[src/rtl/pulse_peak_detector.sv]
// Pulse-height analyser stage. It sits after the shaping filter and watches the
// signed sample stream. For each pulse it records the maximum, the timestamp of
// that maximum, the pulse width and a pile-up flag. Each record is held in a
// single holding register and delivered over a valid/ready handshake. A record
// that arrives while the holding register is still full is counted as a drop.
module pulse_peak_detector #(
   parameter int DATA_W    = 16,
   parameter int TS_W      = 32,
   parameter int WIDTH_W   = 8,
   parameter int HOLDOFF   = 8,
   parameter int MAX_WIDTH = 64
) (
   input  logic                     clk,
   input  logic                     reset,
   input  logic                     enable,
   input  logic signed [DATA_W-1:0] threshold,
   input  logic signed [DATA_W-1:0] filter_data,
   output logic                     peak_valid,
   input  logic                     peak_ready,
   output logic signed [DATA_W-1:0] peak_amp,
   output logic [TS_W-1:0]          peak_time,
   output logic [WIDTH_W-1:0]       peak_width,
   output logic                     pile_up,
   output logic [15:0]              drop_count
);

   localparam logic [1:0] IDLE  = 2'd0;
   localparam logic [1:0] ARMED = 2'd1;
   localparam logic [1:0] DEAD  = 2'd2;

   // The dead-time counter counts down from HOLDOFF-1. The FSM leaves DEAD on
   // the edge that sees zero, so exactly HOLDOFF samples are ignored.
   localparam int                  DEAD_W    = (HOLDOFF > 1) ? $clog2(HOLDOFF) : 1;
   localparam logic [DEAD_W-1:0]   DEAD_LOAD = DEAD_W'((HOLDOFF > 0) ? HOLDOFF - 1 : 0);
   localparam logic [WIDTH_W-1:0]  WIDTH_SAT = '1;

   logic [1:0]               state_reg, state_next;
   logic [TS_W-1:0]          ts_reg;
   logic [DEAD_W-1:0]        dead_cnt_reg, dead_cnt_next;
   logic signed [DATA_W-1:0] max_reg, max_next;
   logic [TS_W-1:0]          max_ts_reg, max_ts_next;
   logic [WIDTH_W-1:0]       width_reg, width_next;

   logic                     valid_reg;
   logic signed [DATA_W-1:0] amp_reg;
   logic [TS_W-1:0]          time_reg;
   logic [WIDTH_W-1:0]       pwidth_reg;
   logic                     pile_reg;
   logic [15:0]              drop_reg;

   logic                     at_or_above;
   logic                     event_done;
   logic [31:0]              width_ext;
   logic                     width_over;

   assign at_or_above = (filter_data >= threshold);
   // A pulse completes on the first below-threshold sample. This only counts
   // while detection is still enabled; otherwise the pulse is aborted.
   assign event_done  = (state_reg == ARMED) && enable && !at_or_above;
   assign width_ext   = 32'(width_reg);
   assign width_over  = (width_ext > 32'(MAX_WIDTH));

   // Free-running timestamp. It keeps counting whether or not detection is enabled.
   always_ff @(posedge clk) begin
      if (!reset) begin
         ts_reg <= '0;
      end else begin
         ts_reg <= ts_reg + TS_W'(1);
      end
   end

   // Next-state logic: trigger, peak tracking and dead time.
   always_comb begin
      state_next    = state_reg;
      dead_cnt_next = dead_cnt_reg;
      max_next      = max_reg;
      max_ts_next   = max_ts_reg;
      width_next    = width_reg;
      case (state_reg)
         IDLE: begin
            if (enable && at_or_above) begin
               state_next  = ARMED;
               max_next    = filter_data;
               max_ts_next = ts_reg;
               width_next  = WIDTH_W'(1);
            end
         end
         ARMED: begin
            if (!enable) begin
               state_next = IDLE;
            end else if (at_or_above) begin
               // Strictly greater, so that on a tie the earliest timestamp is kept.
               if (filter_data > max_reg) begin
                  max_next    = filter_data;
                  max_ts_next = ts_reg;
               end
               if (width_reg != WIDTH_SAT) begin
                  width_next = width_reg + WIDTH_W'(1);
               end
            end else if (HOLDOFF > 0) begin
               state_next    = DEAD;
               dead_cnt_next = DEAD_LOAD;
            end else begin
               state_next = IDLE;
            end
         end
         DEAD: begin
            if (!enable || dead_cnt_reg == '0) begin
               state_next = IDLE;
            end else begin
               dead_cnt_next = dead_cnt_reg - DEAD_W'(1);
            end
         end
         default: begin
            state_next = IDLE;
         end
      endcase
   end

   // Registered state for the detector FSM and the peak tracker.
   always_ff @(posedge clk) begin
      if (!reset) begin
         state_reg    <= IDLE;
         dead_cnt_reg <= '0;
         max_reg      <= '0;
         max_ts_reg   <= '0;
         width_reg    <= '0;
      end else begin
         state_reg    <= state_next;
         dead_cnt_reg <= dead_cnt_next;
         max_reg      <= max_next;
         max_ts_reg   <= max_ts_next;
         width_reg    <= width_next;
      end
   end

   // One-record holding register with a saturating drop counter. A slot freed
   // by a handshake on the same edge can take the new record immediately.
   always_ff @(posedge clk) begin
      if (!reset) begin
         valid_reg  <= 1'b0;
         amp_reg    <= '0;
         time_reg   <= '0;
         pwidth_reg <= '0;
         pile_reg   <= 1'b0;
         drop_reg   <= '0;
      end else if (event_done) begin
         if (!valid_reg || peak_ready) begin
            valid_reg  <= 1'b1;
            amp_reg    <= max_reg;
            time_reg   <= max_ts_reg;
            pwidth_reg <= width_reg;
            pile_reg   <= width_over;
         end else if (drop_reg != 16'hFFFF) begin
            drop_reg <= drop_reg + 16'd1;
         end
      end else if (valid_reg && peak_ready) begin
         valid_reg <= 1'b0;
      end
   end

   assign peak_valid = valid_reg;
   assign peak_amp   = amp_reg;
   assign peak_time  = time_reg;
   assign peak_width = pwidth_reg;
   assign pile_up    = pile_reg;
   assign drop_count = drop_reg;

endmodule
[config.mk]
export PLATFORM = ihp-sg13g2
export DESIGN_NAME = pulse_peak_detector
export DESIGN_NICKNAME = d
export VERILOG_FILES = /design/src/rtl/pulse_peak_detector.sv
export SDC_FILE = /design/constraint.sdc
export NUM_CORES = 1
export LEC_CHECK = 0
export ABC_AREA = 1
export ABC_CLOCK_PERIOD_IN_PS = 4400
export BUFFER_PORTS_ARGS = -buffer_cell sg13g2_buf_2
export CAP_MARGIN = 20
export CORE_AREA = 18 18 196 199
export DETAILED_ROUTE_END_ITERATION = 12
export DIE_AREA = 0 0 214 217
export GPL_TIMING_DRIVEN = 0
export MAX_ROUTING_LAYER = Metal4
export PLACE_DENSITY = 0.79
export SLEW_MARGIN = 20
export SYNTH_ARGS = -nofsm -noshare
export SYNTH_HDL_FRONTEND = slang
export SYNTH_SLANG_ARGS = --single-unit
[constraint.sdc]
create_clock -name clk -period 4.4 [get_ports clk]
set_input_delay 0.88 -clock clk [delete_from_list [all_inputs] [get_ports clk]]
set_output_delay 0.88 -clock clk [all_outputs]
set_load 0.02 [all_outputs]
; Word-level counts from Yosys, hierarchy flattened
; Index checks and enable logic that the tools add are counted.
[totals]
reg_bits = 167
wordCells = 82
input_bits = 36
[op_classes]
n_bitwise = 1
n_mux = 27
reduce_logical = 21
addsub = 4
n_eq_ne = 14
n_lt_le_gt_ge = 3
[ops]
columns = operator, count
row1 = $mux W32, 4
row2 = $mux W16, 4
row3 = $pmux W32 S2, 1
row4 = $add A32 B1 Y32 const B, 1
row5 = $mux W8, 4
row6 = $pmux W16 S2, 1
row7 = $add A16 B1 Y16 const B, 1
row8 = $ge A16 B16 Y1, 1
row9 = $gt A16 B16 Y1, 1
row10 = $ne A16 B16 Y1 const B, 1
row11 = $pmux W8 S2, 1
row12 = $ne A2 B2 Y1 const B, 6
row13 = $reduce_and A5 Y1, 2
row14 = $mux W3, 3
row15 = $add A8 B1 Y8 const B, 1
row16 = $gt A8 B7 Y1 const B, 1
row17 = $mux W2, 4
row18 = $ne A8 B8 Y1 const B, 1
row19 = $ne A2 B1 Y1 const B, 3
row20 = $pmux W2 S3, 1
row21 = $pmux W3 S2, 1
row22 = $reduce_and A3 Y1, 2
row23 = $reduce_bool A2 Y1, 3
row24 = $logic_and A1 B1 Y1, 4
row25 = 12 further kinds, 18

; Depth between registers and ports, before layout
; Gate-level depths: netlist of run 1.
[logic_depth]
ltp_word = 5
depth_mapped = 22
depth_no_buf = 20

; Worst setup path before layout of run 1
; Ideal clock, no wire load.
[synth_path]
path_type = input to register
startpoint = input port filter_data[2]
endpoint = register max_reg[11]
path_slack_ns = 2.237
t_arrival_ns = 2.042
stages = 22
cell_sequence = inv_2 nor2_1 nor2_1 nand2_1 nand2_1 nand2_1 nand2_1 nand2_1 nand2_1 nand2_1 nand2_1 nand2_1 nand2_1 nand2_1 nand3_1 nor2_1 buf_2 nand2_2 buf_2 buf_2 nand2b_1 nor2b_1
[synth_via]
elab_chain_len = 4
[synth_rtl]
columns = element, line_no
row1 = start: declaration, 17  ; input logic signed [DATA_W-1:0] filter_data,
row2 = $ge A16 B16 Y1, 56  ; assign at_or_above = (filter_data >= threshold);
row3 = $logic_and A1 B1 Y1, 81  ; if (enable && at_or_above) begin
row4 = $ne A2 B2 Y1 (no source line), n/a
row5 = $reduce_and A5 Y1 (no source line) *, n/a
row6 = end signal: assignment, 131  ; max_reg <= max_next;
row7 = end: declaration, 40  ; logic signed [DATA_W-1:0] max_reg, max_next;
; Mark *: on every way between the ends. The rest lies on a longest branch, timed or not.
; A chain may end at the register's enable or synchronous reset.

; Final worst setup path of run 1
[layout_path]
startpoint = input port filter_data[0]
endpoint = register amp_reg[3] (netlist: peak_amp[3])
[layout_via]
elab_chain_len = 4
[layout_rtl]
columns = element, line_no
row1 = $ge A16 B16 Y1, 56
row2 = $logic_not A1 Y1, 59  ; assign event_done = (state_reg == ARMED) && enable && !at_or_above;
row3 = $logic_and A1 B1 Y1, 59
row4 = $reduce_and A2 Y1 (no source line), n/a
row5 = end signal: assignment, 150  ; amp_reg <= max_reg;
row6 = end: declaration, 45  ; logic signed [DATA_W-1:0] amp_reg;
; Every way passes these cells.

==> results of run 1 <==
==> final timing paths <==
check	startpoint	slack, ps	end	cells past startpoint
max	filter_data[0]	1670	peak_amp[3]$_SDFFE_PN0P_	24
min	state_reg[1]$_SDFFE_PN0P_	290	state_reg[0]$_SDFFE_PN0P_	1
max reg2reg	max_reg[14]$_SDFFE_PN0P_	2170	max_ts_reg[27]$_SDFFE_PN0P_	18
min reg2reg	state_reg[1]$_SDFFE_PN0P_	290	state_reg[0]$_SDFFE_PN0P_	1
==> cell type report <==
type                    instances  area, um2
tie cells                     167       1210
fillers                      1676      11900
flip-flops and latches        167       8180
clock inverters                 7       38.1
clock buffers                  49       1500
plain buffers                  53        503
inverters                     110        606
repair buffers                157       1340
multi-input cells             737       6270
==> power groups by stage <==
stage                     Combinational (mW)  Sequential [mW]  Clock (mW)
final                                  0.265             2.16        1.57
after global routing                   0.297             2.16        1.67
after CTS                              0.262             2.16        1.60
after detailed placement               0.260             2.18           0
after global placement                 0.244             2.18           0
after floorplan                        0.174             2.18           0
==> per-stage QoR <==
step	power, mW	utilization (%)	instance area, um2
final	4.00	62.3	19600
after global placement	2.42	56.3	17800
after global routing	4.13	62.3	19600
after CTS	4.02	62.3	19600
after floorplan	2.35	-	16800
after detailed placement	2.44	57.4	18100
==> cell usage in the layout, fill, tap and decap left out, types with 13 or more instances in the layout <==
cell type and n:
a21oi_1 41, a22oi_1 13, buf_1 79, buf_16 16, buf_2 122, buf_8 36
dfrbpq_1 167, inv_1 113, nand2_1 182, nand2b_1 41, nand3_1 69, nor2_1 177
nor2b_1 63, nor3_1 82, tiehi 167, xnor2_1 14
==> metal layers <==
metal	up-vias	share of wire, %
Metal5	-	0
Metal3	150	40
Metal2	3257	57
Metal1	4100	-
Metal4	0	3.4
==> kinds of logic (layout without fill, tap and decap cells) <==
| logic type | count (synthesis) | after routing | share of synthesized area [%] |
|---|---|---|---|
| AOI/OAI and AO/OA | 67 | 67 | 4.08 |
| xor gates and xnor gates | 19 | 19 | 1.77 |
| buffers and inverters | 163 | 376 | 7.12 |
| DFF | 167 | 167 | 52.6 |
| other | 1 | 167 | 0.0466 |
| and+or+nand+nor | 651 | 651 | 34.4 |
==> flow_summary.toml, run 1 <==
[cells_and_area]
final_cells = 1447
drive_gt1_share_pct = 14.2
n_antenna_cell = 0
num-nets-final = 1478
syn2layout_area_growth_pct = 26.2

[synth]
synth_warnings = 1
synthCells = 1068
yosysMostFrequentCell = "nand2_1"
synth_top_area_share_pct = 52.6
synth_common_cells = "182 x nand2_1, 177 x nor2_1, 167 x dfrbpq_1"
yosys.area.top_type = "dfrbpq_1"
syn_area_um2 = 15600
syn_area_per_cell_um2 = 14.6
synth_ff_type = "dfrbpq_1"
post_synth_num_cell_types = 29
ys_seq_area_share_pct = 52.6
ys_top_cells_by_area = "dfrbpq_1 53%, nand2_1 8.5%, nor2_1 8.3%"
ys_ff_latch = 167

[setup_path]
critPathCaptureType = "flop"
crit_buf_inv = 6
critical_path_class = "primary input to flop"
path_common_cell = "nand2_1"
startpoint_type = "primary input"
cp_cell_sequence = "buf_2 -> inv_1 -> nand2_1 -> nand2_1 -> nand2_1 -> nand2_1 -> nand2_1 -> nand2_1 -> nand2_1 -> nand2_1 -> nand2_1 -> nand2_1 -> nand2_1 -> nand2_1 -> nand2_1 -> nand2_1 -> nand2_1 -> nor2_2 -> buf_4 -> buf_1 -> buf_8 -> buf_1 -> nor2_1 -> nor3_1"
crit_arrival_ps = 2950
max_stage_delay_ps = 220
cp_max_fo = 8
crit_family = "simple AND/OR/NAND/NOR gates"
crit_slowest_cell = "buf_1"
cp.required_ps = 4620

[routing]
viasPerCell = 5.19
avgRoutedWirePerCell_um = 20.8
routed_wl_um = 30100
drc = 0
drt-pass1-iter-count = 4
wl_metal3_um = 11900
drt_iter0_markers = 400
num_vias = 7507
wl_metal4_um = 1020
ant_nets = 0
wl_metal2_um = 17200

[power_and_ir_drop]
power_frac_comb_pct = 6.6
p_clk_share_pct = 39.4
leakage_nw = 847
irDropWorstVdd_mv = 2.70
seqPwrFrac_pct = 54.0
powerDensity_nw_per_um2 = 204
p_switching_mw = 0.668
p_int_mw = 3.33
switching_share_pct = 16.7

[timing]
fmax_ghz = 0.367
worst_pin_slew_ps = 366
finalHoldViolCount = 0
fin_setup_tns_ps = 0
skew_ps = 11.2
fin_crit_ps = 2730
setup_viol = 0
timing.final.crit_share_pct = 62.0
layout_setup_ws_ps = 1670
rsz0062_at_grt = "no"
drv_fanout = 1
drv_slew = 0
whs_ps = 289
slew_headroom_pct = 85.4

[floorplan]
core_um2 = 31600
die_x_um = 214
die_h_um = 217
rows = 47
start_util_pct = 49.3
dieArea_um2 = 46400
io_pins = 110
tapCellCount = 0

[clocking]
root_buffer = "buf_8"
numCtsBuffers = 49
cts.path.max_buffers = 3
postCtsSetupBuffers = 0
clock_latency_ps = 370
cts_tree = "done"
cts_htree_levels = 5
path_clk_slew_ps = 30
ctsHoldBuffers = 0
clock-sinks = 167
post_cts_resized = 0

[run_status]
violations = "max-fanout violations"
status = "finished with violations"

[global_routing]
grt.busiest_layer = "Metal2"
grt_use_total_pct = 12.0
grt_pass1_vias = 7578
grt_pass1_wl_um = 47900
use_metal3_pct = 12.5
overflow = 0
grt_max_degree = 17
antenna_found_initial = 0
grtUsagemetal2_pct = 22.7
gr-usage-metal4_pct = 0.503

[placed_design]
post-place-ws_ps = 1290
post-place-cells = 1391
gp_congestion = 0.601
dpl.hpwl_um = 23900
port_buffers = 108

[min_path]
hold_path.class = "flop to flop"

[flow_run]
cap_violations = 0
(Power assumes the default switching activity.)
==> run 2, diff against run 1 <==
--- a/config.mk
+++ b/config.mk
@@ -6,7 +6,7 @@
 export NUM_CORES = 1
 export LEC_CHECK = 0
 export ABC_AREA = 1
-export ABC_CLOCK_PERIOD_IN_PS = 4400
+export ABC_CLOCK_PERIOD_IN_PS = 2500
 export BUFFER_PORTS_ARGS = -buffer_cell sg13g2_buf_2
 export CAP_MARGIN = 20
 export CORE_AREA = 18 18 196 199
@@ -14,7 +14,7 @@
 export DIE_AREA = 0 0 214 217
 export GPL_TIMING_DRIVEN = 0
 export MAX_ROUTING_LAYER = Metal4
-export PLACE_DENSITY = 0.79
+export PLACE_DENSITY = 0.82
 export SLEW_MARGIN = 20
 export SYNTH_ARGS = -nofsm -noshare
 export SYNTH_HDL_FRONTEND = slang
==> constraint.sdc (replaced) <==
create_clock -name clk -period 2.5 [get_ports clk]
set_input_delay 0.5 -clock clk [delete_from_list [all_inputs] [get_ports clk]]
set_output_delay 0.5 -clock clk [all_outputs]
set_load 0.02 [all_outputs]
==> run 2 against run 1 <==
  * The flow still finishes with violations (max-fanout violations)
  * Register-to-register slack lost 1900 ps
  * Clock power grew 77%
  * Global-route usage rose by 0.45 points
  * Critical path type is now flop to flop
  * Combinational power up 77%
  * Setup slack got worse by 1400 ps
  * Clock-buffer cell count did not move
  * Total power is 76% higher
  * Largest power group unchanged
  * Sequential power grew 76%
  * First-iteration DRC count rose by 12%
==> flow_summary.toml, run 2 (synthesized netlist as in run 1, its figures left out) <==
[routing]
drc = 0
drt_iter0_markers = 447
routed_wl_um = 30900
drt-pass1-iter-count = 5
avgRoutedWirePerCell_um = 21.4
num_vias = 7642
ant_nets = 0
viasPerCell = 5.28

[timing]
fmax_ghz = 0.447
finalHoldViolCount = 0
skew_ps = 19.8
drv_fanout = 1
fin_crit_ps = 2240
fin_setup_tns_ps = 0
rsz0062_at_grt = "no"
whs_ps = 289
timing.final.crit_share_pct = 89.6
worst_pin_slew_ps = 421
slew_headroom_pct = 83.2
drv_slew = 0
setup_viol = 0

[setup_path]
worst-r2r-setup-slack_ps = 260
r2r_cells = 14
regToRegStartpoint = "drop_count[0]$_SDFFE_PN0P_"
crit_family = "simple AND/OR/NAND/NOR gates"
critPathCaptureType = "flop"
critical_path_class = "flop to flop"
startpoint_type = "flop"
crit_slowest_cell = "nor4_1"
cp_max_fo = 8
cp_cell_sequence = "nand3_1 -> nor2b_1 -> nand2_1 -> nor2b_2 -> nand2_1 -> nor4_1 -> a21oi_1 -> nor2b_1 -> buf_2 -> inv_2 -> buf_2 -> buf_1 -> nand2_1 -> a21oi_1"
cp.required_ps = 2730
reg2reg_to = "drop_count[4]$_SDFFE_PN0P_"
path_common_cell = "nand2_1"
max_stage_delay_ps = 350
crit_buf_inv = 4
crit_arrival_ps = 2470

[clocking]
cts.path.max_buffers = 3
path_clk_slew_ps = 30
cts_htree_levels = 5
clock_latency_ps = 380
cts_tree = "done"
clock-sinks = 167
root_buffer = "buf_8"
numCtsBuffers = 49
postCtsSetupBuffers = 0

[global_routing]
antenna_found_initial = 0
grt_use_total_pct = 12.4
overflow = 0
grt_max_degree = 17
grt_pass1_vias = 7608
grt_pass1_wl_um = 49500

[cells_and_area]
n_antenna_cell = 0
fillerInstances = 1638
num-nets-final = 1478
drive_gt1_share_pct = 14.4
final_cell_mix = "182 x nand2_1, 177 x nor2_1, 167 x dfrbpq_1, 167 x tiehi, 126 x buf_2"
syn2layout_area_growth_pct = 26.3
final_cells = 1447
fin_area_um2 = 19700
final_common_cell = "nand2_1"

[flow_run]
cap_violations = 0

[floorplan]
die_x_um = 214
die_h_um = 217
start_util_pct = 49.3
rows = 47
core_um2 = 31600
io_pins = 110
dieArea_um2 = 46400
tapCellCount = 0

[run_status]
violations = "max-fanout violations"
status = "finished with violations"

[min_path]
min_to = "state_reg[0]$_SDFFE_PN0P_"
hold_depth = 1
min_from = "state_reg[1]$_SDFFE_PN0P_"
hold_path.class = "flop to flop"

[power_and_ir_drop]
irDropWorstVdd_mv = 8.53
leakage_nw = 854
powerDensity_nw_per_um2 = 359

[placed_design]
gp_congestion = 0.604
dpl.hpwl_um = 24300
placed_area_um2 = 18100
port_buffers = 108
post-place-cells = 1391
-- run 2: changes by cell type in the layout (fill, tap and decap cells not counted) --
| cell | before | now |
|---|---|---|
| buf_1 | 79 | 75 |
| buf_2 | 122 | 126 |
-- run 2: timing repair --
item / CTS / global route
endpoints found under the setup margin: 0 / 24
gates resized for setup: 0 / 4
hold endpoints to repair: 0 / 0
hold buffers: 0 / 0
-- run 2: cell type report --
cell class                      count  area, um2  share of cell area [%]
Sequential cell                   167       8180                    41.6
Multi-Input combinational cell    737       6270                    31.9
Clock buffer                       49       1500                    7.65
Timing Repair Buffer              157       1340                    6.83
Tie cell                          167       1210                    6.17
Inverter                          110        606                    3.08
Buffer                             53        503                    2.56
Clock inverter                      7       38.1                   0.194
-- run 2: power by group --
part,internal (mW),total (mW),switching (mW)
Combinational,0.198,0.469,0.271
Clock,1.91,2.78,0.876
Sequential,3.76,3.80,0.0417
-- run 2: how the worst max path moves through the flow --
stage,startpoint,slack [ps],depth (start not counted),to
final,drop_count[0]$_SDFFE_PN0P_,260,14,drop_count[4]$_SDFFE_PN0P_
after global routing,max_reg[14]$_SDFFE_PN0P_,10,18,max_ts_reg[27]$_SDFFE_PN0P_
after CTS,filter_data[0],120,24,peak_amp[5]$_SDFFE_PN0P_
after detailed placement,filter_data[0],-250,24,peak_amp[5]$_SDFFE_PN0P_
after global placement,filter_data[0],220,23,peak_time[22]$_SDFFE_PN0P_
after floorplan,filter_data[2],720,22,max_reg[11]$_SDFFE_PN0P_
-- run 2: layer usage --
layer / global-route usage [%] / vias to the layer above / wire length, um
Metal4: 0.326 / 0 / 1270
Metal1: - / 4100 / -
Metal3: 12.9 / 201 / 12200
Metal5: - / - / 0
Metal2: 23.9 / 3341 / 17500
-- run 2: metrics by stage --
stage | setup slack (ps) | power (mW) | util, %
floorplan | 717 | 4.14 | -
global placement | 222 | 4.26 | 56.3
detailed placement | -254 | 4.29 | 57.4
CTS | 116 | 7.08 | 62.3
global route | 13.2 | 7.27 | 62.3
finish | 261 | 7.05 | 62.3
==> run 3, diff against run 2 <==
==> config.mk (replaced) <==
export PLATFORM = ihp-sg13g2
export DESIGN_NAME = pulse_peak_detector
export DESIGN_NICKNAME = d
export VERILOG_FILES = /design/src/rtl/pulse_peak_detector.sv
export SDC_FILE = /design/constraint.sdc
export NUM_CORES = 1
export LEC_CHECK = 0
export ABC_CLOCK_PERIOD_IN_PS = 2700
export BUFFER_PORTS_ARGS = -buffer_cell sg13g2_buf_2
export CAP_MARGIN = 20
export CORE_AREA = 18 18 199 202
export DETAILED_ROUTE_END_ITERATION = 12
export DIE_AREA = 0 0 217 220
export GPL_TIMING_DRIVEN = 0
export MAX_ROUTING_LAYER = Metal4
export PLACE_DENSITY = 0.79
export SLEW_MARGIN = 20
export SYNTH_ARGS = -nofsm -noshare
export SYNTH_HDL_FRONTEND = slang
export SYNTH_SLANG_ARGS = --single-unit
==> constraint.sdc (replaced) <==
create_clock -name clk -period 2.7 [get_ports clk]
set_input_delay 0.54 -clock clk [delete_from_list [all_inputs] [get_ports clk]]
set_output_delay 0.54 -clock clk [all_outputs]
set_load 0.02 [all_outputs]
==> run 3 against run 2 <==
  * The flow still finishes with violations (max-fanout violations)
  * Sequential cell count is the same
  * Final cell count shrank 8.8%
  * Register-to-register slack gained 90 ps
  * Die area grew 2.8%
  * Global-route usage grew 0.34 points
  * Cell area grew 2.2%
  * Routed wire length grew 4.8%
  * Sequential power shrank 11%
  * Largest cell class unchanged
==> flow_summary.toml, run 3 <==
[run_status]
status = "finished with violations"
violations = "max-fanout violations"

[clocking]
cts_tree = "done"
clock-sinks = 167
numCtsBuffers = 49
root_buffer = "buf_8"
cts.path.max_buffers = 3
clock_latency_ps = 370
cts_htree_levels = 5
ctsHoldBuffers = 0
postCtsSetupBuffers = 0
post_cts_resized = 0
path_clk_slew_ps = 30

[global_routing]
grt_use_total_pct = 12.8
overflow = 0
grt_max_degree = 17
grt.busiest_layer = "Metal2"
grt_pass1_wl_um = 51200
gr-usage-metal4_pct = 0.187
use_metal3_pct = 13.8
antenna_found_initial = 0
grt_pass1_vias = 7722
grtUsagemetal2_pct = 24.0

[min_path]
hold_path.class = "flop to flop"

[setup_path]
crit_slowest_cell = "nor4_2"
crit_buf_inv = 7
critPathCaptureType = "flop"
cp_max_fo = 8
crit_family = "buffers and inverters"
startpoint_type = "primary input"
critical_path_class = "primary input to flop"
max_stage_delay_ps = 280
path_common_cell = "a221oi_1"
cp_cell_sequence = "buf_2 -> inv_1 -> a221oi_1 -> o21ai_1 -> a221oi_1 -> a221oi_1 -> buf_2 -> nor4_2 -> buf_8 -> buf_1 -> buf_8 -> buf_1 -> mux2_1"
crit_arrival_ps = 2770
cp.required_ps = 2950

[synth]
synthCells = 950
yosys.area.top_type = "dfrbpq_1"
synth_ff_type = "dfrbpq_1"
synth_mux_area_share_pct = 6.43
synth_simple_gate_area_share_pct = 25.2
ys_seq_area_share_pct = 50.9
synth_compound_area_share_pct = 8.50
yosysMostFrequentCell = "dfrbpq_1"
synth_top_area_share_pct = 50.9
post_synth_num_cell_types = 35
ys_ff_latch = 167
synth_common_cells = "167 x dfrbpq_1, 97 x and2_1, 90 x nand2_1"
syn_area_per_cell_um2 = 16.9
synth_warnings = 1
syn_area_um2 = 16100
ys_top_cells_by_area = "dfrbpq_1 51%, mux2_1 6.4%, and2_1 5.5%"
synth_comb_area_leader = "simple AND/OR/NAND/NOR gates"
synth-xor-area-share_pct = 2.98

[timing]
skew_ps = 7.37
drv_fanout = 1
whs_ps = 288
worst_pin_slew_ps = 376
drv_slew = 0
slew_headroom_pct = 85.0
layout_setup_ws_ps = 181
rsz0062_at_grt = "no"
timing.final.crit_share_pct = 93.3
setup_viol = 0
finalHoldViolCount = 0
fmax_ghz = 0.397
fin_crit_ps = 2520

[routing]
avgRoutedWirePerCell_um = 24.5
drc = 0
drt-pass1-iter-count = 4
ant_nets = 0
drt_iter0_markers = 502
num_vias = 7341
routed_wl_um = 32400
viasPerCell = 5.56

[floorplan]
die_h_um = 220
core_um2 = 32700
die_x_um = 217
tapCellCount = 0
rows = 48
start_util_pct = 49.1
dieArea_um2 = 47700
io_pins = 110

[cells_and_area]
num-nets-final = 1351
fin_util_pct = 61.3
final_cells = 1320
drive_gt1_share_pct = 14.3
final_cell_mix = "167 x dfrbpq_1, 167 x tiehi, 113 x buf_2, 97 x and2_1, 90 x nand2_1"
n_antenna_cell = 0
syn2layout_area_growth_pct = 24.9

[placed_design]
post-place-ws_ps = -183
gp_congestion = 0.635
dpl.hpwl_um = 25100
post-place-cells = 1264
port_buffers = 103

[power_and_ir_drop]
leakage_nw = 903
irDropWorstVdd_mv = 9.05
powerDensity_nw_per_um2 = 314

[flow_run]
cap_violations = 0
run 3: cell types whose count changed in the layout (fill, tap and decap cells not counted), sizes merged, moves of 25 or more:
| cell | before | now |
|---|---|---|
| and2 | 1 | 97 |
| nor3 | 88 | 17 |
| nand2b | 41 | 79 |
| o21ai | 12 | 37 |
| inv | 117 | 41 |
| mux2 | 0 | 57 |
| nor2 | 183 | 68 |
| a21oi | 41 | 76 |
| nand2 | 190 | 90 |
| nand3 | 69 | 21 |
| nor2b | 64 | 21 |
run 3: path summary, 6_finish.rpt:
path | from | endpoint | slack (ps) | cells past startpoint
setup reg to reg | state_reg[0]$_SDFFE_PN0P_ | peak_width[7]$_SDFFE_PN0P_ | 350 | 13
hold / removal | max_ts_reg[19]$_SDFFE_PN0P_ | peak_time[19]$_SDFFE_PN0P_ | 290 | 2
setup / recovery | filter_data[2] | max_reg[14]$_SDFFE_PN0P_ | 180 | 13
hold reg to reg | max_ts_reg[19]$_SDFFE_PN0P_ | peak_time[19]$_SDFFE_PN0P_ | 290 | 2
run 3: metal layers:
metal	wire, um	share of wire, %
Metal4	1130	3.5
Metal5	0	0
Metal2	17600	54
Metal3	13700	42
run 3: area by class of cell:
type,count,area (um2)
multi-input cells,682,6930
clock buffers,49,1500
clock inverters,7,38.1
plain buffers,66,778
flip-flops and latches,167,8180
repair buffers,148,1260
tie cells,167,1210
inverters,34,187
fillers,1733,12700
run 3: cells by family (layout without fill, tap and decap cells):
logic type	Yosys count	after routing
other cells	1	167
flops	167	167
simple gates	454	454
xor+xnor	33	33
mux	57	57
compound gates	138	138
buf+inv	100	304
run 3: power breakdown:
group / total (mW) / internal [mW] / switching, mW
logic: 0.324 / 0.142 / 0.182
registers: 3.40 / 3.39 / 0.0165
clock network: 2.59 / 1.76 / 0.821
run 3: metrics by stage:
step | total power [mW] | setup TNS (ps) | cell area, um2
floorplan | 3.65 | 0 | 17300
global placement | 3.72 | 0 | 18200
detailed placement | 3.75 | -3040 | 18500
CTS | 6.33 | 0 | 20100
global route | 6.48 | 0 | 20100
finish | 6.31 | 0 | 20100
run 3: worst min-delay path: stages, from the launching register on:
cell	delay (ps)
dfrbpq_1	170
nand2_1	30
a21oi_1	50
